--- config.mk ---
export PLATFORM = asap7
export DESIGN_NAME = avl_burst_writer
export DESIGN_NICKNAME = d
export VERILOG_FILES = /design/src/rtl/avl_wr_pkg.sv /design/src/rtl/sync_fifo.sv /design/src/rtl/avl_burst_writer.sv
export SDC_FILE = /design/constraint.sdc
export NUM_CORES = 2
export LEC_CHECK = 0
export BUFFER_PORTS_ARGS = -buffer_cell BUFx2_ASAP7_75t_R
export CORE_MARGIN = 1
export CORE_UTILIZATION = 50
export CORNER = TC
export CTS_CLUSTER_SIZE = 40
export DETAILED_ROUTE_END_ITERATION = 10
export PLACE_DENSITY_LB_ADDON = 0.12
export SLEW_MARGIN = 10
export SYNTH_ARGS = -nofsm -noshare
export SYNTH_HDL_FRONTEND = slang
export SYNTH_HIERARCHICAL = 1
export SYNTH_MINIMUM_KEEP_SIZE = 0
export SYNTH_SLANG_ARGS = --single-unit
--- constraint.sdc ---
# times in ps, capacitances in fF
create_clock -name clk -period 420 [get_ports clk]
set_clock_uncertainty 20 [all_clocks]
set_input_delay 21 -clock clk [delete_from_list [all_inputs] [get_ports clk]]
set_output_delay 21 -clock clk [all_outputs]
set_load 5 [all_outputs]
--- src/rtl/avl_wr_pkg.sv ---
// Shared types and constants for the Avalon-MM burst writer.
package avl_wr_pkg;

  localparam int unsigned DATA_W         = 128;
  localparam int unsigned ADDR_W         = 32;
  localparam int unsigned BE_W           = 16;
  localparam int unsigned BYTES_PER_BEAT = 16;

  typedef enum logic [0:0] {
    StIdle,
    StBurst
  } wr_state_e;

  // Advance to the next burst address, folding back to base at the end of the window.
  function automatic logic [ADDR_W-1:0] next_burst_addr(
    input logic [ADDR_W-1:0] cur,
    input logic [ADDR_W-1:0] step,
    input logic [ADDR_W-1:0] base,
    input logic [ADDR_W-1:0] end_addr
  );
    logic [ADDR_W-1:0] nxt;
    nxt = cur + step;
    return (nxt == end_addr) ? base : nxt;
  endfunction

endpackage

--- src/rtl/sync_fifo.sv ---
// Single-clock FIFO with registered full/empty flags and an occupancy count.
module sync_fifo #(
  parameter int unsigned WIDTH = 128,
  parameter int unsigned DEPTH = 16
) (
  input  logic                     clk,
  input  logic                     areset,
  input  logic                     push,
  input  logic [WIDTH-1:0]         wdata,
  input  logic                     pop,
  output logic [WIDTH-1:0]         rdata,
  output logic                     full,
  output logic                     empty,
  output logic [$clog2(DEPTH):0]   occupancy
);

  localparam int unsigned PTR_W = (DEPTH > 1) ? $clog2(DEPTH) : 1;
  localparam int unsigned CNT_W = $clog2(DEPTH) + 1;

  logic [WIDTH-1:0] mem_q [DEPTH];
  logic [PTR_W-1:0] wr_ptr_q, wr_ptr_d, rd_ptr_q, rd_ptr_d;
  logic [CNT_W-1:0] cnt_q, cnt_d;
  logic             full_q, full_d, empty_q, empty_d;
  logic             do_push, do_pop;

  // Guard against overflow/underflow regardless of what the caller requests.
  assign do_push = push && !full_q;
  assign do_pop  = pop && !empty_q;

  // Next-state for pointers, occupancy and the registered flags.
  always_comb begin
    wr_ptr_d = wr_ptr_q;
    rd_ptr_d = rd_ptr_q;
    if (do_push) begin
      wr_ptr_d = (wr_ptr_q == PTR_W'(DEPTH - 1)) ? '0 : wr_ptr_q + PTR_W'(1);
    end
    if (do_pop) begin
      rd_ptr_d = (rd_ptr_q == PTR_W'(DEPTH - 1)) ? '0 : rd_ptr_q + PTR_W'(1);
    end
    cnt_d   = cnt_q + CNT_W'(do_push) - CNT_W'(do_pop);
    full_d  = (cnt_d == CNT_W'(DEPTH));
    empty_d = (cnt_d == '0);
  end

  // Pointer/flag state; full resets high so upstream is held off until the first edge after release.
  always_ff @(posedge clk or posedge areset) begin
    if (areset) begin
      wr_ptr_q <= '0;
      rd_ptr_q <= '0;
      cnt_q    <= '0;
      full_q   <= 1'b1;
      empty_q  <= 1'b1;
    end else begin
      wr_ptr_q <= wr_ptr_d;
      rd_ptr_q <= rd_ptr_d;
      cnt_q    <= cnt_d;
      full_q   <= full_d;
      empty_q  <= empty_d;
    end
  end

  // Storage array; contents need no reset since pointers gate visibility.
  always_ff @(posedge clk) begin
    if (do_push) begin
      mem_q[wr_ptr_q] <= wdata;
    end
  end

  assign rdata     = mem_q[rd_ptr_q];
  assign full      = full_q;
  assign empty     = empty_q;
  assign occupancy = cnt_q;

endmodule

--- src/rtl/avl_burst_writer.sv ---
// Buffers upstream words and writes them to Avalon-MM as fixed-length bursts.
module avl_burst_writer
  import avl_wr_pkg::*;
#(
  parameter int unsigned BURST_LEN  = 8,
  parameter int unsigned FIFO_DEPTH = 16,
  parameter logic [31:0] BASE_ADDR  = 32'h0000_0000,
  parameter logic [31:0] ADDR_SPAN  = 32'h0001_0000
) (
  input  logic              clk,
  input  logic              areset,
  input  logic              in_valid,
  input  logic [DATA_W-1:0] in_data,
  output logic              in_ready,
  output logic [ADDR_W-1:0] avm_address,
  output logic              avm_write,
  output logic [DATA_W-1:0] avm_writedata,
  output logic [BE_W-1:0]   avm_byteenable,
  output logic [7:0]        avm_burstcount,
  input  logic              avm_waitrequest,
  output logic [31:0]       bursts_done
);

  localparam int unsigned       OCC_W       = $clog2(FIFO_DEPTH) + 1;
  localparam int unsigned       BEAT_W      = $clog2(BURST_LEN) + 1;
  localparam logic [ADDR_W-1:0] BURST_BYTES = ADDR_W'(BURST_LEN * BYTES_PER_BEAT);
  // May wrap to 0 when the window ends at the top of the address space; equality still works.
  localparam logic [ADDR_W-1:0] ADDR_END    = BASE_ADDR + ADDR_SPAN;

  wr_state_e         state_q, state_d;
  logic [BEAT_W-1:0] beat_q, beat_d;
  logic [ADDR_W-1:0] addr_q, addr_d;
  logic [31:0]       done_q, done_d;

  logic              fifo_push, fifo_pop, fifo_full, fifo_empty;
  logic [DATA_W-1:0] fifo_rdata;
  logic [OCC_W-1:0]  occupancy;

  assign in_ready  = !fifo_full;
  assign fifo_push = in_valid && in_ready;

  sync_fifo #(
    .WIDTH (DATA_W),
    .DEPTH (FIFO_DEPTH)
  ) u_fifo (
    .clk       (clk),
    .areset    (areset),
    .push      (fifo_push),
    .wdata     (in_data),
    .pop       (fifo_pop),
    .rdata     (fifo_rdata),
    .full      (fifo_full),
    .empty     (fifo_empty),
    .occupancy (occupancy)
  );

  // Burst sequencing: start only with a full burst buffered, pop one entry per accepted beat.
  always_comb begin
    state_d   = state_q;
    beat_d    = beat_q;
    addr_d    = addr_q;
    done_d    = done_q;
    avm_write = 1'b0;
    fifo_pop  = 1'b0;
    unique case (state_q)
      StIdle: begin
        beat_d = '0;
        if (!fifo_empty && (occupancy >= OCC_W'(BURST_LEN))) begin
          state_d = StBurst;
        end
      end
      StBurst: begin
        avm_write = 1'b1;
        if (!avm_waitrequest) begin
          fifo_pop = 1'b1;
          if (beat_q == BEAT_W'(BURST_LEN - 1)) begin
            state_d = StIdle;
            beat_d  = '0;
            done_d  = done_q + 32'd1;
            addr_d  = next_burst_addr(addr_q, BURST_BYTES, BASE_ADDR, ADDR_END);
          end else begin
            beat_d = beat_q + BEAT_W'(1);
          end
        end
      end
      default: state_d = StIdle;
    endcase
  end

  // Sequencer state; reset abandons any burst in flight.
  always_ff @(posedge clk or posedge areset) begin
    if (areset) begin
      state_q <= StIdle;
      beat_q  <= '0;
      addr_q  <= BASE_ADDR;
      done_q  <= '0;
    end else begin
      state_q <= state_d;
      beat_q  <= beat_d;
      addr_q  <= addr_d;
      done_q  <= done_d;
    end
  end

  assign avm_address    = addr_q;
  assign avm_writedata  = avm_write ? fifo_rdata : '0;
  assign avm_byteenable = '1;
  assign avm_burstcount = 8'(BURST_LEN);
  assign bursts_done    = done_q;

endmodule

==> metrics.md <==
| Metric | Value |
|---|---|
| Routability-driven placement congestion ratio | `0.557` |
| Violated checks | `negative setup slack` |
| Dpl cells | `11.5k` |
| Congestion Overflow GR | `0` |
| Status | `complete, but fails checks` |
| Area growth syn-to-layout | `13.6%` |
| Initial Util | `50.3%` |
| Syn. warnings | `33` |
| Worst-path fanout max | `22` |
| Slew @ Worst Pin | `317 ps` |
| Fin. Hold Viols | `0` |
| # clock sinks | `2125` |
| Pleak | `1.35 µW` |
| Hpwl dp | `19900 µm` |
| M3 WL | `16500 µm` |
| Final hold slack | `21.9 ps` |
| Fin. max-slew vios | `0` |
| Routed len/inst | `2.63 µm` |
| Max Fclk | `1.88 GHz` |
| Critical path type | `flip-flop to primary output` |
| Fin crit share | `127%` |
| Num ports | `350` |
| Setup violations, final | `147` |
| Drt pass-1 iters | `5` |
| M4 wire length | `2780 µm` |
| Sequential Area | `626 µm²` |
| Synth Instances | `11.1k` |
| Min Clock Period, post-route | `533 ps` |
| Die H | `55.1 µm` |
| Critical path data required time | `379 ps` |
| DR iter-0 viols | `2561` |
| Worst-Skew Late Latency | `125 ps` |
| Setup slack after layout | `-113 ps` |
| VDD IR max | `0.0107 V` |
| Final ANT Viol Nets | `0` |
| Site Rows | `196` |
| N_diodes | `0` |
| Core footprint | `2810 µm²` |
| TritonCTS clock tree | `built` |
| Post-layout instance count excluding filler cells | `12.8k` |
| CTS max path bufs | `4` |
| DRC Markers | `0` |
| Average instance area after synthesis | `0.127 µm²` |
| Max transition margin | `1.04%` |
| CTS buffer count | `120` |
| Pre-CTS setup slack | `5.19 ps` |
| GRT Total Usage | `12.5%` |
| # fillers | `14.5k` |
| Share of cells above drive strength 1 | `29.6%` |
| Wire length of the first global-routing pass | `49100 µm` |
| M2 Wirelength | `13900 µm` |
| Number of port buffers | `318` |
| R2R depth | `9` |
| CTS root buf | `BUFx16f` |
| Power Density | `24100 nW/µm²` |
| RSZ-0062 raised after global routing | `true` |
| Crit path arrival time | `492 ps` |
| Vias in the first global route | `87.2k` |
| Post-Syn Area | `1410 µm²` |
| Area of the multi-input gates | `661 µm²` |
| HP Class | `primary input to flip-flop` |
| Die X | `55.1 µm` |
| DR vias | `98.7k` |
| CTS clock-pin slew for the worst setup and hold paths | `19 ps` |
| CTS H-Tree Depth | `3` |
| Max-cap check violation count | `0` |
| Largest net degree at the start of global routing | `83` |
| Die area | `3040 µm²` |
| Hold depth | `8` |
| Startpoint types | `flip-flop` |
| CP endpoint kind | `primary output` |
| Post-Route WL | `33800 µm` |
| Fin nets | `12.3k` |
| Via/cell ratio | `7.70` |
-- critical path, cell delays in order (launching register included) --
cell	delay, ps
DFFASRHQNx1	64
BUFx6f	26
BUFx12f	21
BUFx10	37
BUFx16f	33
NAND2x1	12
OA211x2	37
OA33x2	42
AND2x2	23
AND2x2	18
BUFx2	28
-- power breakdown --
part / internal, µW / total [µW] / switching [µW] / leakage (µW)
clock: 3370 / 5560 / 2190 / 0.104
sequential: 11900 / 14400 / 2500 / 0.485
combinational: 10300 / 18700 / 8460 / 0.760
total: 25500 / 38600 / 13200 / 1.35
-- routing by layer --
metal | vias to the layer above | share of wire [%] | global-route usage (%)
M1 | 38500 | - | -
M2 | 54600 | 41 | 31.4
M3 | 5149 | 49 | 26.1
M4 | 471 | 8.2 | 1.98
M5 | 0 | 1.5 | 1.31
M6 | 0 | 0 | 0
M7 | - | 0 | 0
-- state kept, by name, summed over array words and instances (netlist names) --
name / cells
avm_address: 25
beat_q: 4
bursts_done: 32
state_q: 1
u_fifo/empty: 1
u_fifo/full: 1
u_fifo/mem_q: 2048
u_fifo/occupancy: 5
u_fifo/rd_ptr_q: 4
u_fifo/wr_ptr_q: 4
-- final cells by class --
type	instances	share of cell area, %
repair inverters	1	0.00637
repair buffers	1812	11.4
multi-input cells	6965	41.3
well taps	590	1.07
tie cells	108	0.295
clock inverters	35	0.216
flip-flops and latches	2125	39.1
inverters	1000	2.75
clock buffers	184	3.93
-- worst paths after layout --
check                              startpoint                    to  slack (ps)
max                        u_fifo/rd_ptr_q[1]     avm_writedata[77]        -113
min                               in_data[12]  u_fifo/mem_q[14][12]          22
max reg2reg                       u_fifo/full   u_fifo/mem_q[8][70]         -42
min reg2reg                   avm_address[11]       avm_address[11]          43
max in group asynchronous              areset       bursts_done[19]         219
min in group asynchronous              areset    u_fifo/rd_ptr_q[1]          40
-- stage by stage --
step           TNS (ps)  cell area [µm²]  power (µW)  utilization [%]
6_report         -13405             1600       38600             57.1
5_1_grt          -15941             1600       39800             57.1
3_5_place_dp          0             1430       31300             50.8
2_1_floorplan         0             1420       28800                -
3_3_place_gp          0             1430       31200             50.8
4_1_cts          -14173             1580       37800             56.3
-- timing repair --
item / in CTS / in global routing
hold buffers: 960 / 0
pin swaps: 49 / 57
cloned: 26 / 51
setup endpoints to repair: 128 / 160
setup buffers: 20 / 42
resized for setup: 280 / 271
endpoints found under the hold margin: 2150 / 0
-- layout by cell type, fill, tap and decap left out, drive strengths merged, types with 50 or more instances in the layout --
cell,instances
AND2,286
AO21,2060
BUF,1996
DFFASRHQN,77
DFFHQN,2048
INV,1034
NAND2,1080
NOR2,2069
OA21,50
OA211,916
OA33,186
OR4,67
TIEHI,94
XNOR2,65
(Power assumes the default switching activity.)
